$ cat config.mk
export PLATFORM = ihp-sg13g2
export DESIGN_NAME = imem_loader_flat
export DESIGN_NICKNAME = d
export VERILOG_FILES = /design/src/rtl/imem_loader_if.sv /design/src/rtl/imem_loader.sv /design/src/flat_wrapper.sv
export SDC_FILE = /design/constraint.sdc
export NUM_CORES = 1
export LEC_CHECK = 0
export BUFFER_PORTS_ARGS = -buffer_cell sg13g2_buf_2
export CORE_MARGIN = 22
export CORE_UTILIZATION = 60
export CTS_CLUSTER_SIZE = 8
export DETAILED_ROUTE_END_ITERATION = 8
export PLACE_DENSITY = 0.82
export SLEW_MARGIN = 30
export SYNTH_ARGS = -nofsm -noshare
export SYNTH_HDL_FRONTEND = slang
export SYNTH_SLANG_ARGS = --single-unit
export TNS_END_PERCENT = 20
$ cat constraint.sdc
create_clock -name clk -period 2.9 [get_ports clk]
set_clock_uncertainty 0.05 [all_clocks]
set_input_delay 0 -clock clk [delete_from_list [all_inputs] [get_ports clk]]
set_output_delay 0 -clock clk [all_outputs]
set_load 0.05 [all_outputs]
$ cat src/rtl/imem_loader_if.sv
// rtl/imem_loader_if.sv - byte-stream input and instruction-memory write port of the image loader
// master: host bridge / memory side; slave: the loader itself.
interface imem_loader_if;
  logic        in_valid;
  logic [7:0]  in_data;
  logic        in_ready;
  logic        imem_we;
  logic [31:0] imem_addr;
  logic [31:0] imem_wdata;

  modport master (
    output in_valid, in_data,
    input  in_ready, imem_we, imem_addr, imem_wdata
  );

  modport slave (
    input  in_valid, in_data,
    output in_ready, imem_we, imem_addr, imem_wdata
  );
endinterface

$ cat src/rtl/imem_loader.sv
// rtl/imem_loader.sv - framed byte-stream to instruction-memory loader, holds the CPU in reset until verified
// Frame: SYNC, LEN_LO, LEN_HI, N little-endian words, XOR checksum of payload bytes.
module imem_loader #(
  parameter logic [31:0] BASE_ADDR = 32'h0000_0000,
  parameter int          MAX_WORDS = 256,
  parameter logic [7:0]  SYNC_BYTE = 8'hA5
) (
  input  logic        clk,
  input  logic        rst,
  imem_loader_if.slave bus,
  output logic        cpu_rst,
  output logic        done,
  output logic        err,
  output logic [15:0] words_loaded
);

  typedef enum logic [2:0] {IDLE, LEN0, LEN1, DATA, CHK, DONE, ERR} state_t;

  localparam logic [16:0] MAX_LEN = 17'(MAX_WORDS);

  state_t      state;
  logic [7:0]  len_lo;
  logic [15:0] len;
  logic [15:0] word_idx;
  logic [1:0]  byte_idx;
  logic [23:0] asm_q;
  logic [7:0]  csum;
  logic        accept;
  logic [15:0] len_next;

  assign bus.in_ready = ~rst;
  assign accept       = bus.in_valid && bus.in_ready;
  assign len_next     = {bus.in_data, len_lo};

  always_ff @(posedge clk) begin
    if (rst) begin
      state          <= IDLE;
      bus.imem_we    <= 1'b0;
      bus.imem_addr  <= BASE_ADDR;
      bus.imem_wdata <= 32'h0;
      cpu_rst        <= 1'b1;
      done           <= 1'b0;
      err            <= 1'b0;
      words_loaded   <= 16'h0;
      len_lo         <= 8'h0;
      len            <= 16'h0;
      word_idx       <= 16'h0;
      byte_idx       <= 2'd0;
      asm_q          <= 24'h0;
      csum           <= 8'h0;
    end else begin
      bus.imem_we <= 1'b0;
      // The address advances only after the write cycle has presented it.
      if (bus.imem_we)
        bus.imem_addr <= bus.imem_addr + 32'd4;

      if (accept) begin
        case (state)
          IDLE, DONE, ERR: begin
            if (bus.in_data == SYNC_BYTE) begin
              state         <= LEN0;
              cpu_rst       <= 1'b1;
              done          <= 1'b0;
              err           <= 1'b0;
              words_loaded  <= 16'h0;
              bus.imem_addr <= BASE_ADDR;
              csum          <= 8'h0;
            end
          end
          LEN0: begin
            len_lo <= bus.in_data;
            state  <= LEN1;
          end
          LEN1: begin
            len      <= len_next;
            word_idx <= 16'h0;
            byte_idx <= 2'd0;
            if ({1'b0, len_next} > MAX_LEN) begin
              state   <= ERR;
              err     <= 1'b1;
              cpu_rst <= 1'b1;
              done    <= 1'b0;
            end else if (len_next == 16'h0) begin
              state <= CHK;
            end else begin
              state <= DATA;
            end
          end
          DATA: begin
            csum     <= csum ^ bus.in_data;
            byte_idx <= byte_idx + 2'd1;
            case (byte_idx)
              2'd0: asm_q[7:0]   <= bus.in_data;
              2'd1: asm_q[15:8]  <= bus.in_data;
              2'd2: asm_q[23:16] <= bus.in_data;
              default: begin
                // Write data is captured separately so the next word can start assembling now.
                bus.imem_wdata <= {bus.in_data, asm_q};
                bus.imem_we    <= 1'b1;
                words_loaded   <= words_loaded + 16'd1;
                word_idx       <= word_idx + 16'd1;
                if (word_idx + 16'd1 == len)
                  state <= CHK;
              end
            endcase
          end
          CHK: begin
            if (bus.in_data == csum) begin
              state   <= DONE;
              done    <= 1'b1;
              cpu_rst <= 1'b0;
            end else begin
              state   <= ERR;
              err     <= 1'b1;
              cpu_rst <= 1'b1;
              done    <= 1'b0;
            end
          end
          default: state <= IDLE;
        endcase
      end
    end
  end

endmodule
$ cat src/flat_wrapper.sv
// flat-port wrapper written by rule: the top's interface ports become plain ports
module imem_loader_flat 
#(
  parameter logic [31:0] BASE_ADDR = 32'h0000_0000,
  parameter int          MAX_WORDS = 256,
  parameter logic [7:0]  SYNC_BYTE = 8'hA5
)
  (clk, rst, cpu_rst, done, err, words_loaded, bus_in_valid, bus_in_data, bus_in_ready, bus_imem_we, bus_imem_addr, bus_imem_wdata);
  imem_loader_if bus_i ();
  input  logic clk;
  input  logic rst;
  output logic cpu_rst;
  output logic done;
  output logic err;
  output logic [15:0] words_loaded;
  input wire logic [$bits(bus_i.in_valid)-1:0] bus_in_valid;
  input wire logic [$bits(bus_i.in_data)-1:0] bus_in_data;
  output wire logic [$bits(bus_i.in_ready)-1:0] bus_in_ready;
  output wire logic [$bits(bus_i.imem_we)-1:0] bus_imem_we;
  output wire logic [$bits(bus_i.imem_addr)-1:0] bus_imem_addr;
  output wire logic [$bits(bus_i.imem_wdata)-1:0] bus_imem_wdata;
  assign bus_i.in_valid = bus_in_valid;
  assign bus_i.in_data = bus_in_data;
  assign bus_in_ready = bus_i.in_ready;
  assign bus_imem_we = bus_i.imem_we;
  assign bus_imem_addr = bus_i.imem_addr;
  assign bus_imem_wdata = bus_i.imem_wdata;
  imem_loader #(.BASE_ADDR(BASE_ADDR), .MAX_WORDS(MAX_WORDS), .SYNC_BYTE(SYNC_BYTE)) u_core (.clk(clk), .rst(rst), .bus(bus_i), .cpu_rst(cpu_rst), .done(done), .err(err), .words_loaded(words_loaded));
endmodule
==> summary.md, run 1 <==
| Metric | Value |
|---|---|
| Outcome | complete, but fails checks |
| Failing checks | max-fanout violations |
| Setup TNS | 0 ps |
| Cell Area, Synth | 15300 um2 |
| Root buf cell | buf_8 |
| Count leader, synth | nand2_1 |
| Critical path startpoint | u_core.bus.imem_we |
| Max rail drop VDD | between 0.007 and 0.008 V |
| P&R area growth vs syn | 22.8% |
| WP data arrival | 2360 ps |
| Top routing layer in use | Metal5 |
| Minimum clock period after layout | ~2200 ps |
| Tcrit/Tclk final | 0.745 |
| Top Ports | between 90 and 100 |
| Reg2reg setup slack | ~740 ps |
| Ant diodes | 0 |
| Hold_buf cts | 9 |
| Simple-gate share of the synthesized area | 0.255 |
| Worst r2r src | u_core.bus.imem_we |
| Total track usage | 0.0937 |
| Critical R2R Capture | u_core.bus.imem_addr[31] |
| Max Freq | ~460 MHz |
| Tightest Pin Transition | approximately 400 ps |
| YS warnings | 1 |
| Sequential share of the synthesized area | 0.509 |
| Maxcap violations | 0 |
| Yosys reg bits | ~160 |
| H-tree Lvls | 5 |
| Port Buffers | 93 |
| GRT overflow | 0 |
| DRT Pass-1 Iters | 5 |
| Xor-xnor portion of the synthesized cell area | 0.0560 |
| Row cnt | 42 |
| Antenna violations before repair | 0 |
| Syn Area/Cell | 15.9 um2 |
| CTS buffer count | 49 |
| Setup bufs post-CTS | 0 |
| First-pass GRT wire length | between 40000 and 50000 um |
| Area of the core | about 25000 um2 |
| R2R depth | 7 |
| Nets@finish | approximately 1300 |
| HP Class | input pin to flop |
| Clock sinks | roughly 160 |
| Vias in the first global route | 7087 |
| PD cells | 289 nW/um2 |
| Die Ht | around 200 um |
| Initial core utilization | 0.605 |
| Multiplexer share of the synthesized area | 0.0154 |
| CP Capture Type | flop |
| Setup-failing EPs final | 0 |
| Via count | roughly 7300 |
| Post-synth top flop | dfrbpq_1 |
| Final Util | 0.743 |
| Final hold violation count | 0 |
| Final setup margin | 740 ps |
| Routed wl Metal3 | 12100 um |
| Dpl hpwl | roughly 22000 um |
| Slew Limit Fails | 0 |
| RePlAce Congestion | about 0.56 |
| DRT iter0 DRCs | ~400 |
| Final wirelength | a little under 30000 um |
| CP max FO | 6 |
| Vias per inst | between 5 and 6 |
| WS Path Type | flop to flop |
| Tapcells | 0 |
| Clock transition at path regs | about 30 ps |
| Leak pwr | a little over 500 nW |
| Die Area | roughly 42000 um2 |
| WL/cell | 23.1 um |
| Cell variety after synth | 35 |
| Wire length on Metal2 | 15800 um |
| Largest net degree at the start of global routing | 17 |
| Ranking of synthesized cells by area | dfrbpq_1 (51%), nand2_1 (8.1%), a21oi_1 (5.2%) |
| WL Metal4 | about 1300 um |
| Post-CTS resize count | 0 |
| Post-synthesis compound-gate area fraction | 0.110 |
| Most instantiated cells after synthesis | nand2_1 (171), dfrbpq_1 (159), nor2_1 (94) |
| Max-slew headroom | 0.842 |
| Largest family of logic cells by synthesized area | simple AND/OR/NAND/NOR gates |
| CP startpoint kind | flop |
| CTS tree | built |
| Worst skew pair latency | 370 ps |
| Pre-CTS setup slack | around 800 ps |
| Drc violations | 0 |
| Syn Inst Count | about 960 |
| Yosys top cell by area | dfrbpq_1 |
| Max-fanout violation count | 1 |
| Critical path endpoint | u_core.bus.imem_addr[31] |
| Layout cell share with drive strength beyond 1 | 0.120 |
| WP data required | between 3000 and 4000 ps |
| Final ANT Viol Nets | 0 |
| Synth top area share | 0.509 |
| RSZ-0062 raised after global routing | no |
| Chip Width | about 200 um |
| Max Root-Sink Buffers | 3 |
==> placed cells by master, fill, tap and decap left out, types with 20 or more instances in the layout <==
master and instances:
a21oi_1 88, buf_1 72, buf_2 93, buf_8 33
dfrbpq_1 159, inv_1 26, nand2_1 171, nand2b_1 24
nand3_1 21, nand4_1 20, nor2_1 94, o21ai_1 54
tiehi 159, xnor2_1 34, xor2_1 25
==> cells by family after synthesis <==
group | after synthesis
xor gates and xnor gates | 59
muxes | 13
buffers and inverters | 108
AOI/OAI and AO/OA | 174
other | 2
DFF | 159
and+or+nand+nor | 447
==> cell type report <==
class | count | area [um2]
clock buffer | 49 | 1500
clock inverter | 1 | 5.44
fill | 1121 | 6500
inverter | 26 | 143
multi-input combinational | 693 | 6680
sequential | 159 | 7790
tie | 161 | 1170
timing repair buffer | 174 | 1510
==> report_power, final <==
part           internal, mW  switching [mW]
clock network          1.64           0.729
registers              2.97        0.000139
logic                0.0222          0.0745
==> routing by layer <==
metal | global-route usage | vias to the layer above
Metal3 | 0.138 | 236
Metal2 | 0.249 | 3272
Metal5 | 0 | -
Metal1 | - | 3795
Metal4 | 0.000213 | 6
==> sequential cells by signal, summed over array words and instances (netlist names) <==
signal,count
u_core.bus.imem_wdata,32
u_core.bus.imem_addr,30
u_core.asm_q,24
u_core.len,16
u_core.word_idx,16
u_core.words_loaded,16
u_core.csum,8
u_core.len_lo,8
u_core.state,3
u_core.byte_idx,2
u_core.bus.imem_we,1
u_core.cpu_rst,1
u_core.done,1
u_core.err,1
==> critical path, stage by stage (launching register included) <==
cell	delay [ps]
dfrbpq_1	220
nand4_1	320
nor4_2	300
nand4_1	420
nor4_2	350
nand4_1	190
xor2_1	130
nor2_2	50
==> worst min-delay path by stage <==
stage | from | depth (start not counted) | slack (ps) | end
after global placement | bus_in_data[3] | 3 | 180 | u_core.csum[3]
final | bus_in_data[4] | 4 | 8 | u_core.asm_q[12]
after global routing | bus_in_data[4] | 4 | 6 | u_core.asm_q[12]
after detailed placement | bus_in_data[3] | 3 | 190 | u_core.csum[3]
after floorplan | bus_in_data[6] | 3 | 150 | u_core.len[14]
after CTS | bus_in_data[4] | 4 | 3 | u_core.asm_q[12]
==> metrics by stage <==
step | power (mW) | hold slack, ps | instances | cell area [um2]
final | 5.43 | 8.43 | 1263 | 18800
after floorplan | 3.05 | 152 | 1121 | 16500
after detailed placement | 3.08 | 190 | 1204 | 17100
after global routing | 5.55 | 5.68 | 1263 | 18800
after CTS | 5.44 | 2.91 | 1263 | 18800
after global placement | 3.08 | 182 | 1204 | 17100
Note: power is estimated with default switching activity, not from simulation.
==> run 2, diff against run 1 <==
Settings changed: ABC_AREA set to 1, CORE_UTILIZATION 60 to 58, PLACE_DENSITY 0.82 to 0.81.
Clock period 2.9 ns to 2 ns, I/O delays scaled along.
==> summary.md, run 2 <==
| Metric | Value |
|---|---|
| WP data required | 2190 ps (-910 ps) |
| Count leader, synth | dfrbpq_1 |
| Largest family of logic cells by synthesized area | simple AND/OR/NAND/NOR gates |
| Chip Width | 201 um (-1.6%) |
| Most flop-heavy register | u_core.bus.imem_wdata |
| Cell variety after synth | 29 (-17%) |
| Layout cell share with drive strength beyond 1 | 0.153 (+0.0327) |
| Yosys reg bits | 159 (unchanged) |
| GR Util Metal2 | 0.243 (-0.00545) |
| Final hold violation count | 0 (unchanged) |
| DRT Pass-1 Iters | 5 (unchanged) |
| CP Capture Type | flop |
| Multi-input logic area | 5440 um2 (-19%) |
| Yosys top cell by area | dfrbpq_1 |
| Cell Area, Synth | 14200 um2 (-7.2%) |
| Commonest non-fill, non-tap cell in the layout | tiehi |
| CP max stage delay | 210 ps (-210 ps) |
| WS Path Type | flop to flop |
| RePlAce Congestion | 0.529 (-6.1%) |
| Dpl hpwl | 20300 um (-7.1%) |
| Root buf cell | buf_8 |
| Grt peak-use layer | Metal2 |
| CP cell instances | nand2_2, nor3_2, nand4_1, buf_2, nor3_2, nand3_1, nor2_2, nand3_1, nand2_1, nor2_1, nor3_1, nand3_1, nor2b_1, nor3_1, nor2_1 |
| Reg area | 7800 um2 (about the same) |
| Post-synthesis compound-gate area fraction | 0.130 (+0.0191) |
| Row cnt | 41 (-2.4%) |
| WP data arrival | 2230 ps (-130 ps) |
| Minimum clock period after layout | 2040 ps (-122 ps) |
| DRT iter0 DRCs | 419 (+4.0%) |
| Pre-CTS setup slack | -5.23 ps (-806 ps) |
| Die Ht | 201 um (-1.6%) |
| YS warnings | 1 (unchanged) |
| Clock sinks | 159 (unchanged) |
| RSZ-0062 raised after global routing | yes |
| Commonest cells after routing, fill and taps aside | tiehi (159), dfrbpq_1 (155), inv_1 (117) |
| WL/cell | 21.6 um (-6.6%) |
| Tcrit/Tclk final | 1.02 (+0.274) |
| Ant diodes | 0 (unchanged) |
| Failing checks | max-fanout violations, negative setup slack |
| Worst skew pair latency | 370 ps (about the same) |
| Via count | 7157 (-2.1%) |
| Syn Area/Cell | 15.3 um2 (-3.8%) |
| Tightest Pin Transition | 422 ps (+25.3 ps) |
| Outcome | complete, but fails checks |
| Max reg flops | 32 (unchanged) |
| Post-synth top flop | dfrbpq_1 |
| GR Util Metal4 | 0.00237 (+0.00215) |
| Synth top area share | 0.548 (+0.0393) |
| # fillers | 1058 (-5.6%) |
| Final ANT Viol Nets | 0 (unchanged) |
| Final wirelength | 28100 um (-3.8%) |
| PD cells | 429 nW/um2 (+48%) |
| CTS buffer count | 49 (unchanged) |
| Port Buffers | 93 (unchanged) |
| CP delay by family, top | simple AND/OR/NAND/NOR gates |
| Max-fanout violation count | 1 (unchanged) |
| Leak pwr | 476 nW (-7.6%) |
| Drc violations | 0 (unchanged) |
| Slew Limit Fails | 0 (unchanged) |
| Top Ports | 96 (unchanged) |
| Slowest-stage cell, CP | nand3_1 |
| Tapcells | 0 (unchanged) |
| Setup-failing EPs final | 4 (+4) |
| CP max FO | 5 (-1) |
| Area of the core | 24200 um2 (-4.4%) |
| Largest net degree at the start of global routing | 17 (unchanged) |
| Vias in the first global route | 6988 (-1.4%) |
| Final setup margin | -38.6 ps (-778 ps) |
| Most instantiated cells after synthesis | dfrbpq_1 (159), inv_1 (117), nor2_1 (98) |
| Metal3 usage | 0.137 (-0.00121) |
| Max Freq | 491 MHz (+6.0%) |
| Total track usage | 0.0925 (-0.00118) |
| Simple-gate share of the synthesized area | 0.226 (-0.0284) |
| Nets@finish | 1311 (+2.8%) |
| Max Root-Sink Buffers | 3 (unchanged) |
| H-tree Lvls | 5 (unchanged) |
| Multiplexer share of the synthesized area | 0 (-0.0154) |
| Max rail drop VDD | 0.0177 V (+150%) |
| Max-slew headroom | 0.832 (-0.0101) |
| P&R area growth vs syn | 29.5% |
| Sequential share of the synthesized area | 0.548 (+0.0393) |
| Clock transition at path regs | 30 ps (about the same) |
| Maxcap violations | 0 (unchanged) |
| Largest regs | u_core.bus.imem_wdata (32), u_core.bus.imem_addr (30), u_core.asm_q (24) |
| Final hold slack | 213 ps (+205 ps) |
| First-pass GRT wire length | 43300 um (-5.8%) |
| Antenna violations before repair | 0 (unchanged) |
| Vias per inst | 5.51 (-4.9%) |
| Syn Inst Count | 928 (-3.5%) |
| HP Class | input pin to flop |
| Initial core utilization | 0.588 (-0.0172) |
| Most numerous cell on the critical path | nand3_1 |
| CP startpoint kind | flop |
| GRT overflow | 0 (unchanged) |
| Buffers & Inverters on Critical Path | 1 (+1) |
| CTS tree | built |
| Die Area | 40200 um2 (-3.1%) |
| Ranking of synthesized cells by area | dfrbpq_1 (55%), o21ai_1 (6.1%), a21oi_1 (5.8%) |
| Xor-xnor portion of the synthesized cell area | 0.0194 (-0.0365) |
## run 2: cell types whose count changed after synthesis, sizes merged, moves of 32 or more
| cell | change |
|---|---|
| inv | +94 |
| nand2 | -69 |
| nor3 | +48 |
| nand3 | +42 |
| o21ai | +41 |
| buf | -32 |
## run 2: final timing paths
| check | startpoint | cells after the start | slack, ps | end |
|---|---|---|---|---|
| hold / removal | rst | 5 | 210 | u_core.len[10] |
| hold reg to reg | u_core.asm_q[17] | 2 | 230 | u_core.bus.imem_wdata[17] |
| setup reg to reg | u_core.word_idx[0] | 15 | -40 | u_core.state[2] |
| setup / recovery | u_core.word_idx[0] | 15 | -40 | u_core.state[2] |
## run 2: report_power, final
part / internal (mW) / total [mW] / switching, mW
Clock: 2.38 / 3.43 / 1.05
Sequential: 4.31 / 4.31 / 0.00128
Combinational: 0.0365 / 0.152 / 0.115
## run 2: cell families (layout without fill, tap and decap cells)
logic type	Yosys count	in the layout
other cells	2	161
flops	159	159
buf+inv	170	383
compound gates	200	200
xor+xnor	19	19
simple gates	378	378
## run 2: worst min-delay path, stage by stage
cell and delay [ps]:
dlygate4sd3_1 350, buf_2 100, inv_2 60, nand3_1 50
o21ai_1 40
## run 2: metal layers
layer,vias to the layer above,wire length (um)
Metal3,194,11400
Metal1,3780,-
Metal5,-,0
Metal2,3183,15400
Metal4,0,1270
## run 2: layout make-up
| class | instances | share of cell area |
|---|---|---|
| tie | 161 | 0.0635 |
| timing repair buffer | 212 | 0.0986 |
| multi-input combinational | 597 | 0.296 |
| inverter | 120 | 0.0359 |
| clock inverter | 1 | 0.000296 |
| clock buffer | 50 | 0.0822 |
| sequential | 159 | 0.424 |
## run 2: through the flow
| step | util | instance area, um2 | setup TNS, ps | power, mW | instances |
|---|---|---|---|---|---|
| after global placement | 0.675 | 16300 | 0 | 4.47 | 1203 |
| after CTS | 0.746 | 18000 | -1.36 | 7.91 | 1268 |
| after detailed placement | 0.675 | 16300 | -5.23 | 4.47 | 1203 |
| final | 0.761 | 18400 | -72.7 | 7.89 | 1300 |
| after global routing | 0.761 | 18400 | -1370 | 8.07 | 1300 |
| after floorplan | - | 15400 | 0 | 4.44 | 1087 |
## run 2: what timing repair did
| action | in CTS | in global routing |
|---|---|---|
| setup buffers | 3 | 32 |
| hold buffers | 11 | 0 |
| endpoints found under the hold margin | 66 | 0 |
| pin swaps | 3 | 22 |
| resized for setup | 0 | 28 |
| endpoints found under the setup margin | 4 | 19 |
==> run 3, diff against run 2 <==
Settings changed: ABC_AREA 1 to not set, CORE_UTILIZATION 58 to 59.
==> summary.md, run 3 (same netlist as run 1, synthesis figures left out) <==
| Metric | Value |
|---|---|
| Failing checks | max-fanout violations |
| Internal Power | 6.71 mW (-0.18%) |
| Clk pwr share | 0.437 (+0.003) |
| Seq pwr share | 0.545 (about the same) |
| CP Capture Type | flop |
| Slowest-stage cell, CP | nand4_1 |
| Final ANT Viol Nets | 0 (unchanged) |
| Sw power | 1.19 mW (+1.6%) |
| Tapcells | 0 (unchanged) |
| Slew Limit Fails | 0 (unchanged) |
| R2R depth | 8 (-7) |
| Hold path startpoint | bus_in_data[2] |
| WP data required | 2200 ps (about the same) |
| H-tree Lvls | 5 (unchanged) |
| WS Path Type | flop to flop |
| Comb pwr share | 0.018 (about the same) |
| RSZ-0062 raised after global routing | no |
| First-pass GRT wire length | 48300 um (+12%) |
| Reg2reg setup slack | 150 ps (+190 ps) |
| CTS buffer count | 49 (unchanged) |
| Root buf cell | buf_8 |
| Top Ports | 96 (unchanged) |
| Drc violations | 0 (unchanged) |
| Largest regs | u_core.bus.imem_wdata (32), u_core.bus.imem_addr (30), u_core.asm_q (24) |
| CTS tree | built |
| Maxcap violations | 0 (unchanged) |
| Final wirelength | 30900 um (+10%) |
| Clock transition at path regs | 30 ps (about the same) |
| Final hold violation count | 0 (unchanged) |
| Final hold slack | 33.7 ps (-180 ps) |
| Commonest cells after routing, fill and taps aside | nand2_1 (171), dfrbpq_1 (159), tiehi (159) |
| CP max FO | 8 (+3) |
| Minimum clock period after layout | 1850 ps (-186 ps) |
| P&R area growth vs syn | 23.4% |
| CP delay by family, top | simple AND/OR/NAND/NOR gates |
| Dpl hpwl | 22800 um (+12%) |
| Tightest Pin Transition | 360 ps (-61.5 ps) |
| Most numerous cell on the critical path | nor4_1 |
| WL/cell | 24.2 um (+12%) |
| Max-slew headroom | 0.856 (+0.0245) |
| RePlAce Congestion | 0.526 (-0.62%) |
| Sw Ratio | 0.150 (+0.00230) |
| Critical R2R Capture | u_core.state[0] |
| Max rail drop VDD | 0.00768 V (-57%) |
| Worst r2r src | u_core.word_idx[1] |
| Hold_buf cts | 9 (-2) |
| Clock sinks | 159 (unchanged) |
| Setup bufs post-CTS | 0 (-3) |
| CP startpoint kind | flop |
| WHS Endpoint | u_core.asm_q[10] |
| Setup-failing EPs final | 0 (-4) |
| Worst skew pair latency | 370 ps (about the same) |
| Via count | 7430 (+3.8%) |
| Hold-critical path depth | 4 (-1) |
| HP Class | input pin to flop |
| Initial core utilization | 0.600 (+0.0118) |
| Nets@finish | 1287 (-1.8%) |
| Max Freq | 540 MHz (+10%) |
| Setup TNS | 0 ps (+72.7 ps) |
| Row cnt | 42 (+2.4%) |
| WP data arrival | 2050 ps (-180 ps) |
| Die Ht | 205 um (+2.3%) |
| Max Root-Sink Buffers | 3 (unchanged) |
| Vias per inst | 5.83 (+5.9%) |
| Largest net degree at the start of global routing | 17 (unchanged) |
| Buffers & Inverters on Critical Path | 1 (unchanged) |
| Max reg flops | 32 (unchanged) |
| GRT overflow | 0 (unchanged) |
| Antenna violations before repair | 0 (unchanged) |
| Port Buffers | 93 (unchanged) |
| Post-CTS resize count | 0 (unchanged) |
| Max-fanout violation count | 1 (unchanged) |
| Tcrit/Tclk final | 0.926 (-0.0932) |
| Chip Width | 205 um (+2.3%) |
| Vias in the first global route | 7252 (+3.8%) |
| Area of the core | 25500 um2 (+5.6%) |
| DRT Pass-1 Iters | 4 (-1) |
| Ant diodes | 0 (unchanged) |
| Most flop-heavy register | u_core.bus.imem_wdata |
| PD cells | 418 nW/um2 (-2.5%) |
| Layout cell share with drive strength beyond 1 | 0.120 (-0.0331) |
| Commonest non-fill, non-tap cell in the layout | nand2_1 |
| CP max stage delay | 290 ps (+80 ps) |
| Total track usage | 0.0975 (+0.00503) |
| DRT iter0 DRCs | 410 (-2.1%) |
| Leak pwr | 528 nW (+11%) |
| CP cell instances | nand4_1, nor4_2, buf_1, and3_1, xnor2_1, or4_1, nor4_1, nor4_1 |
| Die Area | 42100 um2 (+4.6%) |
| Outcome | complete, but fails checks |
-- run 3: cell count changes in the layout (fill, tap and decap cells not counted), sizes merged, moves of 13 or more --
cell	before	now
a21o	1	14
buf	251	226
inv	121	27
mux2	0	13
nand2	102	171
nand2b	9	24
nand3	63	21
nand3b	3	16
nor3	67	19
o21ai	95	54
or4	0	14
xnor2	17	34
xor2	2	25
-- run 3: through the flow --
stage | setup WS, ps | instances | instance area [um2] | power, mW | util
2_1_floorplan | 193 | 1121 | 16500 | 4.43 | -
3_3_place_gp | 265 | 1216 | 17200 | 4.46 | 0.675
3_5_place_dp | 184 | 1216 | 17200 | 4.46 | 0.675
4_1_cts | 172 | 1275 | 18900 | 7.90 | 0.740
5_1_grt | 7.87 | 1275 | 18900 | 8.07 | 0.740
6_report | 148 | 1275 | 18900 | 7.89 | 0.740
-- run 3: tightest hold or removal path, cell delays in order --
cell	delay [ps]
buf_2	70
buf_1	210
nand2_1	70
a21oi_1	60
-- run 3: cell type report --
| class | instances | area (um2) |
|---|---|---|
| clock inverters | 1 | 5.44 |
| inverters | 26 | 143 |
| repair buffers | 186 | 1600 |
| flip-flops and latches | 159 | 7790 |
| tie cells | 161 | 1170 |
| clock buffers | 49 | 1500 |
| fillers | 1123 | 6640 |
| multi-input cells | 693 | 6680 |
-- run 3: metal layers --
metal / track usage / wire, um
Metal5: 0 / 0
Metal4: 0.000632 / 1380
Metal3: 0.136 / 12000
Metal2: 0.270 / 17500
-- run 3: power groups by stage --
stage               logic [mW]  clock network, mW  registers (mW)
floorplan               0.0868                  0            4.34
global placement         0.121                  0            4.34
detailed placement       0.122                  0            4.34
CTS                      0.135               3.46            4.30
global route             0.159               3.61            4.30
finish                   0.141               3.45            4.31
-- run 3: how the worst max path moves through the flow --
stage                             from                  endpoint  slack [ps]  cells after the start
global route        u_core.word_idx[1]           u_core.state[2]           8                      7
floorplan           u_core.bus.imem_we  u_core.bus.imem_addr[31]         190                      9
CTS                 u_core.word_idx[1]           u_core.state[0]         170                      8
global placement    u_core.bus.imem_we  u_core.bus.imem_addr[31]         260                      7
finish              u_core.word_idx[1]           u_core.state[0]         150                      8
detailed placement  u_core.word_idx[1]           u_core.state[0]         180                      8
